File: src/rtl/axilite_regfile.sv
// AXI4-Lite slave register file: register 0 is a constant ID word, the rest are
// byte-strobed read/write words. One outstanding write and one outstanding read.
module axilite_regfile #(
  parameter int          ADDR_WIDTH = 10,
  parameter int          DATA_WIDTH = 32,
  parameter int          NUM_REGS   = 16,
  parameter logic [31:0] ID_VALUE   = 32'hCAFE_0001
) (
  input  logic                    aclk,
  input  logic                    aresetn,
  input  logic [ADDR_WIDTH-1:0]   awaddr,
  input  logic                    awvalid,
  output logic                    awready,
  input  logic [DATA_WIDTH-1:0]   wdata,
  input  logic [DATA_WIDTH/8-1:0] wstrb,
  input  logic                    wvalid,
  output logic                    wready,
  output logic [1:0]              bresp,
  output logic                    bvalid,
  input  logic                    bready,
  input  logic [ADDR_WIDTH-1:0]   araddr,
  input  logic                    arvalid,
  output logic                    arready,
  output logic [DATA_WIDTH-1:0]   rdata,
  output logic [1:0]              rresp,
  output logic                    rvalid,
  input  logic                    rready
);

  localparam int IW = ADDR_WIDTH - 2;
  localparam logic [1:0] RESP_OKAY   = 2'b00;
  localparam logic [1:0] RESP_SLVERR = 2'b10;

  if (DATA_WIDTH != 32) begin : g_bad_width
    $error("axilite_regfile supports only DATA_WIDTH=32");
  end
  if (NUM_REGS < 2 || NUM_REGS > 2**IW) begin : g_bad_regs
    $error("axilite_regfile NUM_REGS out of range");
  end

  // Handshake rule on every channel: a transfer happens at a rising edge where
  // valid and ready are both 1; the source holds its payload until then.
  logic [31:0] regs [1:NUM_REGS-1];

  logic          aw_held, w_held;
  logic [IW-1:0] aw_idx;
  logic [31:0]   w_data;
  logic [3:0]    w_strb;

  logic          aw_hs, w_hs, b_done, commit;
  logic          aw_held_n, w_held_n, bvalid_n;
  logic [IW-1:0] c_idx, ar_idx;
  logic [31:0]   c_data, rd_val;
  logic [3:0]    c_strb;
  logic          ar_hs, r_done, rvalid_n;

  assign aw_hs  = awvalid & awready;
  assign w_hs   = wvalid & wready;
  assign b_done = bvalid & bready;
  // Commit fires at the edge where the second of AW/W arrives (or both together).
  assign commit = (aw_held | aw_hs) & (w_held | w_hs) & ~bvalid;
  assign c_idx  = aw_held ? aw_idx : awaddr[ADDR_WIDTH-1:2];
  assign c_data = w_held ? w_data : wdata;
  assign c_strb = w_held ? w_strb : wstrb;

  assign aw_held_n = b_done ? 1'b0 : (aw_held | aw_hs);
  assign w_held_n  = b_done ? 1'b0 : (w_held | w_hs);
  assign bvalid_n  = b_done ? 1'b0 : (bvalid | commit);

  assign ar_hs    = arvalid & arready;
  assign r_done   = rvalid & rready;
  assign rvalid_n = ar_hs ? 1'b1 : (r_done ? 1'b0 : rvalid);
  assign ar_idx   = araddr[ADDR_WIDTH-1:2];

  always_comb begin
    rd_val = '0;
    if (ar_idx == '0) rd_val = ID_VALUE;
    for (int i = 1; i < NUM_REGS; i++) begin
      if (ar_idx == IW'(i)) rd_val = regs[i];
    end
  end

  always_ff @(posedge aclk) begin
    if (!aresetn) begin
      aw_held <= 1'b0;
      w_held  <= 1'b0;
      aw_idx  <= '0;
      w_data  <= '0;
      w_strb  <= '0;
      awready <= 1'b0;
      wready  <= 1'b0;
      bvalid  <= 1'b0;
      bresp   <= '0;
      arready <= 1'b0;
      rvalid  <= 1'b0;
      rdata   <= '0;
      rresp   <= '0;
      for (int i = 1; i < NUM_REGS; i++) regs[i] <= '0;
    end else begin
      aw_held <= aw_held_n;
      w_held  <= w_held_n;
      if (aw_hs) aw_idx <= awaddr[ADDR_WIDTH-1:2];
      if (w_hs) begin
        w_data <= wdata;
        w_strb <= wstrb;
      end
      awready <= ~aw_held_n & ~bvalid_n;
      wready  <= ~w_held_n & ~bvalid_n;
      bvalid  <= bvalid_n;
      if (commit) begin
        bresp <= ({1'b0, c_idx} < (IW+1)'(NUM_REGS)) ? RESP_OKAY : RESP_SLVERR;
        for (int i = 1; i < NUM_REGS; i++) begin
          for (int b = 0; b < 4; b++) begin
            if (c_idx == IW'(i) && c_strb[b]) regs[i][8*b +: 8] <= c_data[8*b +: 8];
          end
        end
      end
      rvalid  <= rvalid_n;
      arready <= ~rvalid_n;
      if (ar_hs) begin
        rdata <= rd_val;
        rresp <= ({1'b0, ar_idx} < (IW+1)'(NUM_REGS)) ? RESP_OKAY : RESP_SLVERR;
      end
    end
  end

endmodule

File: config.mk
export PLATFORM = ihp-sg13g2
export DESIGN_NAME = axilite_regfile
export DESIGN_NICKNAME = d
export VERILOG_FILES = /design/src/rtl/axilite_regfile.sv
export SDC_FILE = /design/constraint.sdc
export NUM_CORES = 1
export LEC_CHECK = 0
export ABC_AREA = 1
export BUFFER_PORTS_ARGS = -buffer_cell sg13g2_buf_4
export CAP_MARGIN = 5
export CORE_MARGIN = 20
export CORE_UTILIZATION = 55
export DETAILED_ROUTE_END_ITERATION = 10
export PLACE_DENSITY = 0.82
export REMOVE_ABC_BUFFERS = 1
export SYNTH_ARGS = -nofsm -noshare
export SYNTH_HDL_FRONTEND = slang
export SYNTH_SLANG_ARGS = --single-unit
File: constraint.sdc
create_clock -name aclk -period 3.25 [get_ports aclk]
set_input_delay 0.1625 -clock aclk [delete_from_list [all_inputs] [get_ports aclk]]
set_output_delay 0.1625 -clock aclk [all_outputs]
set_load 0.01 [all_outputs]
After elaboration in Yosys (flattened, before gate mapping)
Memories as Yosys holds them, arrays and structs flattened.
Cells that the tools add are included.
{ "classes": {"n_reduce_logical": 61, "n_eq_ne": 30, "bitwise_logic": 77, "n_lt_le_gt_ge": 2, "muxes": 327} }
{ "ops": {"columns": ["cell", "n"], "rows": [
  ["$mux 32", 17],
  ["$mux 8", 61],
  ["$mux 1", 246],
  ["$eq 8x4->1 const B", 16],
  ["$eq 8x3->1 const B", 8],
  ["$or 1x1->1", 63],
  ["$logic_and 1x1->1", 60],
  ["$eq 8x2->1 const B", 4],
  ["$eq 8x1->1 const B", 2],
  ["$lt 8x5->1 const B", 2],
  ["$and 1x1->1", 9],
  ["$logic_not 8->1", 1],
  ["$not 1->1", 5],
  ["$mux 2", 2],
  ["$mux 4", 1]
]} }
{ "word_totals": {"n_memories": 1, "output_inout_bits": 41, "register_bits": 87, "inputBits": 63, "word_cells": 511, "mem_bits_rw": 480} }
{ "memory_table": {"columns": ["name", "depth", "width", "read_ports", "rd_ports_with_merged_regs", "write_ports", "line_no", "text"], "rows": [
  ["regs", 15, 32, 15, 0, 15, "43", "logic [31:0] regs [1:NUM_REGS-1];"]
]} }

Longest topological paths before layout
Gate-level depths: netlist (run 1).
{ "logic_depth": {"depth_word": 17, "ltp_mapped": 14, "depth_no_buf": 10} }

Least setup slack after synthesis (run 1)
No wires, ideal clock.
{ "synth_timing": {"path_type": "register to register", "from": "register wready", "to": "register regs[0][39] (netlist name)", "setup_ns": 0.117, "required_time_ns": 3.133, "synth_period_minus_slack_ns": 1.270, "n_path_buf": 4, "setup_slack_ns": 1.980, "t_arrival_ns": 1.153, "stages_incl_launch_ff": 15, "path_cell_list": "dfrbpq_1 nand2_2 inv_4 buf_16 nor2_2 nor3_2 nand2_2 nor2_2 buf_8 buf_16 nand2_2 buf_8 inv_8 nand2_2 nand2_2"} }
{ "synth_lines": {"columns": ["item", "line_no", "text"], "rows": [
  ["from (decl)", "17", "output logic wready,"],
  ["from (signal assigned)", "108", "wready <= ~w_held_n & ~bvalid_n;"]
]} }

==> flow_metrics.env, run 1 <==
export IMPL_timing_final_crit_share=0.670
export IMPL_cellPowerDensity_nw_per_um2=253
export IMPL_clk_pin_slew_ns=0.02
export IMPL_drt_pass1_iterations=5
export IMPL_grt_pass1_wl_um=189000
export IMPL_drtIter0Drc=1762
export IMPL_start_kind="input pin"
export IMPL_rsz0062_at_grt="no"
export IMPL_antenna_found_initial=2
export IMPL_overflow=0
export IMPL_io_pin_count=104
export IMPL_critPathTopFamily="buffers and inverters"
export IMPL_antenna_cells=0
export IMPL_critPathArrivalTime_ns=2.39
export IMPL_clock_fmax_ghz=0.459
export IMPL_grt_max_degree=17
export IMPL_worstReg2RegStart="w_held"
export IMPL_hold_violations=0
export IMPL_via_per_inst=5.83
export IMPL_ant_nets=0
export IMPL_tap_cells=0
export IMPL_path_cells="dlygate4sd3_1, buf_4, nand2_2, inv_4, nor2_2, nor3_2, nand2_2, nor2_2, buf_1, nand2_2, buf_1, inv_16, nand2_2, nand2_1"
export IMPL_crit_start="awvalid"
export IMPL_drc=0
export IMPL_max_stage_delay_ns=0.36
export IMPL_grt_pass1_vias=26100
export IMPL_layout_min_cycle_time_ns=2.18
export IMPL_cp_required_ns=3.46
export IMPL_endpoint_kind="flop"
export IMPL_finalWirelength_um=125000
export IMPL_slew_headroom=0.644
export IMPL_final_cell_mix="nand2_1 (954), nand3_1 (730), dfrbpq_1 (565), tiehi (565), nand2_2 (394)"
export IMPL_syn_area_per_cell_um2=15.1
export IMPL_total_power_mw=16.9
export IMPL_syn_to_final_growth_pct=16.7
export IMPL_rows=84
export IMPL_nNetsFinal=4671
export IMPL_hpwl_um=94800
export IMPL_outcome="complete, but fails checks"
export IMPL_cts_buffers=88
export IMPL_ys_warn_count=2
export IMPL_clk_path_buf_depth=3
export IMPL_netlist_instances=3788
export IMPL_insertion_delay_ns=0.35
export IMPL_total_leakage_power_nw=2630
export IMPL_critical_path_class="in2reg"
export IMPL_vias=26900
export IMPL_grt_usage=0.122
export IMPL_drv_slew=0
export IMPL_io_buffers=97
export IMPL_worstHoldStart="bready"
export IMPL_maxCapViolations=0
export IMPL_cts_root_buf="buf_16"
export IMPL_die_height_um=362
export IMPL_cts_resized_gates=0
export IMPL_clock_sinks=565
export IMPL_wl_per_cell_um=27.1
export IMPL_fillCellCount=5074
export IMPL_htreeDepth=4
export IMPL_core_area_um2=102000
export IMPL_die_area_um2=131000
export IMPL_path_max_fanout=8
export IMPL_min_path_type="in2reg"
export IMPL_seq_area_frac_synth=0.485
export IMPL_start_util=0.559
export IMPL_design_area_um2=66600
export IMPL_gp_congestion=0.487
export IMPL_violations="max-fanout violations"
export IMPL_worst_pin_slew_ns=0.892
export IMPL_drive_gt1_frac=0.153
export IMPL_cts_tree="done"
export IMPL_setup_tns_ns=0
export IMPL_worst_ir_drop_vdd_mv=15.3
export IMPL_cp_buffers_inverters=6
export IMPL_critPathSlowestCell="buf_1"
export IMPL_mostFrequentLayoutCell="nand2_1"
export IMPL_drv_fanout=1
export IMPL_synth_seq_cells=565
export IMPL_dieWidth_um=362
export IMPL_post_dp_cell_area_um2=61500
export IMPL_crit_path_frequent_cell="nand2_2"
export IMPL_syn_cell_area_um2=57100
export IMPL_clock_skew_ns=0.0254
export IMPL_ys_types=27
export IMPL_setup_violations=0
-- worst reg2reg max path, delay by kind of cell (launching register included) --
family	cells	stage delay, ns
buffers and inverters	3	0.68
flip-flops	1	0.29
AND/OR/NAND/NOR	7	1.08
-- flip-flops by register name, summed over array words and instances, names as in the netlist, 4 cells and up --
register,count
aw_idx,8
rdata,32
regs,480
w_data,32
w_strb,4
-- routing by layer --
metal   up-vias  routed length [um]  global-route usage
Metal1    13700                   -                   -
Metal2    12200               61500               0.296
Metal3     1025               55600               0.197
Metal4       18                7700             0.00625
Metal5        -                 190                   0
-- stage by stage --
| stage | hold slack [ns] | worst slack, ns | instances | util |
|---|---|---|---|---|
| finish | 0.0612 | 1.07 | 4616 | 0.652 |
| detailed placement | 0.281 | 1.02 | 4476 | 0.602 |
| global route | 0.0206 | 0.923 | 4616 | 0.652 |
| global placement | 0.277 | 1.04 | 4476 | 0.602 |
| floorplan | 0.250 | 0.111 | 4040 | - |
| CTS | 0.0142 | 1.09 | 4615 | 0.652 |
-- synth_stat cells, drive strengths merged --
cell | n | area (um^2)
nor2b | 121 | 1110
inv | 207 | 2500
nor2 | 180 | 1390
buf | 313 | 3590
and2 | 1 | 9.07
tielo | 1 | 7.26
nor3 | 107 | 985
nand2 | 1348 | 11200
tiehi | 1 | 7.26
nand3 | 730 | 6620
o21ai | 117 | 1060
dfrbpq | 565 | 27700
nand2b | 1 | 9.07
a21oi | 94 | 853
nand4 | 2 | 21.8
-- area by class of cell --
type                    instances  area [um^2]  area share
flip-flops and latches        565        27700       0.416
multi-input cells            2701        23300       0.349
repair buffers                478         4600      0.0691
clock buffers                  98         4420      0.0664
tie cells                     567         4120      0.0618
inverters                     207         2500      0.0376
-- worst paths after layout --
kind	cells after the start	slack, ns	endpoint
worst max register to register	10	1.08	regs[0][464]
worst max-delay path	14	1.07	regs[0][464]
worst min-delay path	4	0.06	aw_held
worst min register to register	2	0.29	regs[0][122]
-- kinds of logic (layout without fill, tap and decap cells) --
family / after synthesis / after routing / synth area share
AO/OA/AOI/OAI: 211 / 211 / 0.0335
buffers and inverters: 520 / 783 / 0.107
flip-flops: 565 / 565 / 0.485
other: 2 / 567 / 0.000254
AND/OR/NAND/NOR: 2490 / 2490 / 0.374
-- where the power goes --
part | internal [mW] | switching [mW]
Combinational | 0.201 | 0.583
Clock | 4.35 | 2.18
Sequential | 9.52 | 0.0299
Total | 14.1 | 2.79
-- what timing repair did --
action	in CTS	in global routing
setup buffers	0	0
setup endpoints to repair	0	0
hold buffers	41	1
hold endpoints to repair	40	1
(Power assumes the default switching activity.)
==> inputs of run 2 (changes only) <==
--- a/config.mk
+++ b/config.mk
@@ -11,7 +11,7 @@
 export CORE_MARGIN = 20
 export CORE_UTILIZATION = 55
 export DETAILED_ROUTE_END_ITERATION = 10
-export PLACE_DENSITY = 0.82
+export PLACE_DENSITY = 0.85
 export REMOVE_ABC_BUFFERS = 1
 export SYNTH_ARGS = -nofsm -noshare
 export SYNTH_HDL_FRONTEND = slang
==> constraint.sdc (replaced) <==
create_clock -name aclk -period 2 [get_ports aclk]
set_input_delay 0.1 -clock aclk [delete_from_list [all_inputs] [get_ports aclk]]
set_output_delay 0.1 -clock aclk [all_outputs]
set_load 0.01 [all_outputs]
==> flow_metrics.env, run 2 (synthesized netlist as in run 1, its figures left out) <==
export IMPL_multi_input_area_um2=23300
export IMPL_critPathTopFamily="simple AND/OR/NAND/NOR gates"
export IMPL_largest_register_ffs=480
export IMPL_die_area_um2=131000
export IMPL_grt_pass1_wl_um=195000
export IMPL_clk_pin_slew_ns=0.02
export IMPL_drv_fanout=1
export IMPL_clock_fmax_ghz=0.558
export IMPL_overflow=0
export IMPL_regArea_um2=27700
export IMPL_total_leakage_power_nw=2590
export IMPL_setup_violations=0
export IMPL_worst_pin_slew_ns=0.804
export IMPL_outcome="complete, but fails checks"
export IMPL_cp_buffers_inverters=4
export IMPL_cts_buffers=88
export IMPL_critPathArrivalTime_ns=2.01
export IMPL_critPathSlowestCell="nor2_2"
export IMPL_endpoint_kind="flop"
export IMPL_cellPowerDensity_nw_per_um2=405
export IMPL_setup_tns_ns=0
export IMPL_syn_to_final_growth_pct=18.9
export IMPL_grt_max_degree=17
export IMPL_finalWirelength_um=129000
export IMPL_vias=27700
export IMPL_slew_headroom=0.679
export IMPL_cts_root_buf="buf_16"
export IMPL_drc=0
export IMPL_cts_tree="done"
export IMPL_io_pin_count=104
export IMPL_numPlacedInstances=4570
export IMPL_gp_congestion=0.493
export IMPL_layout_min_cycle_time_ns=1.79
export IMPL_hold_violations=0
export IMPL_grt_pass1_vias=27000
export IMPL_tap_cells=0
export IMPL_drive_gt1_frac=0.171
export IMPL_wl_per_cell_um=27.3
export IMPL_min_path_type="in2reg"
export IMPL_power_frac_seq=0.564
export IMPL_drt_pass1_iterations=6
export IMPL_p_sw_frac=0.166
export IMPL_max_stage_delay_ns=0.30
export IMPL_clockPowerShare=0.386
export IMPL_final_cell_mix="nand2_1 (954), nand3_1 (730), dfrbpq_1 (565), tiehi (565), nand2_2 (394)"
export IMPL_io_buffers=97
export IMPL_combPwrFrac=0.050
export IMPL_reg_top3="regs: 480 flops, rdata: 32 flops, w_data: 32 flops"
export IMPL_worst_ir_drop_vdd_mv=16.0
export IMPL_via_per_inst=5.88
export IMPL_nNetsFinal=4771
export IMPL_r2r_slack_ns=0.21
export IMPL_rsz0062_at_grt="no"
export IMPL_path_cells="buf_1, nand2_1, nor2b_1, inv_1, nand3_1, nor2_2, nand2_2, buf_2, inv_16, nand2_2, nand2_1"
export IMPL_power_switching_mw=4.58
export IMPL_insertion_delay_ns=0.34
export IMPL_clk_path_buf_depth=3
export IMPL_cp_num_cells=11
export IMPL_path_max_fanout=8
export IMPL_holdPathEnd="w_strb[3]"
export IMPL_ant_nets=0
export IMPL_hpwl_um=97200
export IMPL_worstReg2RegStart="aw_held"
export IMPL_holdPathStages=3
export IMPL_worstHoldStart="wstrb[3]"
export IMPL_clock_skew_ns=0.0119
export IMPL_critical_path_class="reg2reg"
export IMPL_instances_no_fill=4717
export IMPL_timing_final_crit_share=0.897
export IMPL_drv_slew=0
export IMPL_fillCellCount=4934
export IMPL_cts_resized_gates=0
export IMPL_rr_endpoint="regs[0][504]"
export IMPL_dieWidth_um=362
export IMPL_maxCapViolations=0
export IMPL_core_area_um2=102000
export IMPL_grt_usage=0.127
export IMPL_p_int_mw=22.9
export IMPL_postCtsSetupBuffers=0
export IMPL_cp_required_ns=2.21
export IMPL_regMostFlops="regs"
export IMPL_finish_utilization=0.665
export IMPL_htreeDepth=4
export IMPL_start_util=0.559
export IMPL_rows=84
export IMPL_die_height_um=362
export IMPL_drtIter0Drc=2013
export IMPL_antenna_found_initial=0
export IMPL_cts_hold_buf=48
export IMPL_clock_sinks=565
export IMPL_reg2reg_depth=11
export IMPL_violations="max-fanout violations"
export IMPL_mostFrequentLayoutCell="nand2_1"
export IMPL_whs_ns=0.0563
export IMPL_start_kind="flop"
-- run 2: cell types whose count changed in the layout (fill, tap and decap cells not counted), sizes merged --
cell / before / now
buf: 534 / 628
antennanp: 0 / 1
dlygate4sd3: 42 / 48
-- run 2: how the worst max path moves through the flow --
stage / startpoint / end / slack [ns]
2_1_floorplan: araddr[8] / rdata[20] / -1.08
3_3_place_gp: araddr[5] / rdata[17] / 0.1
3_5_place_dp: araddr[5] / rdata[18] / 0.11
4_1_cts: aw_held / regs[0][436] / 0.22
5_1_grt: aw_held / regs[0][44] / 0.03
6_report: aw_held / regs[0][504] / 0.21
-- run 2: power groups by stage --
stage	Clock, mW	Combinational (mW)	Sequential, mW
after detailed placement	0	1.26	15.6
after CTS	10.6	1.33	15.5
final	10.6	1.36	15.5
after floorplan	0	0.528	15.7
after global placement	0	1.24	15.6
after global routing	11.0	1.49	15.5
-- run 2: area by class of cell --
| class | instances | share of cell area |
|---|---|---|
| sequential | 565 | 0.408 |
| multi-input combinational | 2701 | 0.343 |
| timing repair buffer | 578 | 0.0865 |
| clock buffer | 98 | 0.0652 |
| tie | 567 | 0.0606 |
| inverter | 207 | 0.0369 |
| antenna | 1 | 0.0000802 |
-- run 2: tightest hold or removal path: stages --
cell	delay (ns)
buf_4	0.06
inv_1	0.10
a21oi_1	0.09
-- run 2: metrics by stage --
stage / cell area, um^2 / setup WS (ns) / power (mW)
finish: 67900 / 0.206 / 27.5
global route: 67900 / 0.0299 / 28.0
CTS: 67900 / 0.216 / 27.5
detailed placement: 62700 / 0.110 / 16.9
global placement: 62700 / 0.0993 / 16.9
floorplan: 57600 / -1.08 / 16.2
-- run 2: metal layers --
metal,GRT usage,wire length (um),up-vias
Metal5,0,70,-
Metal4,0.00760,9850,14
Metal3,0.198,55700,1313
Metal2,0.316,63300,12500
Metal1,-,-,13900
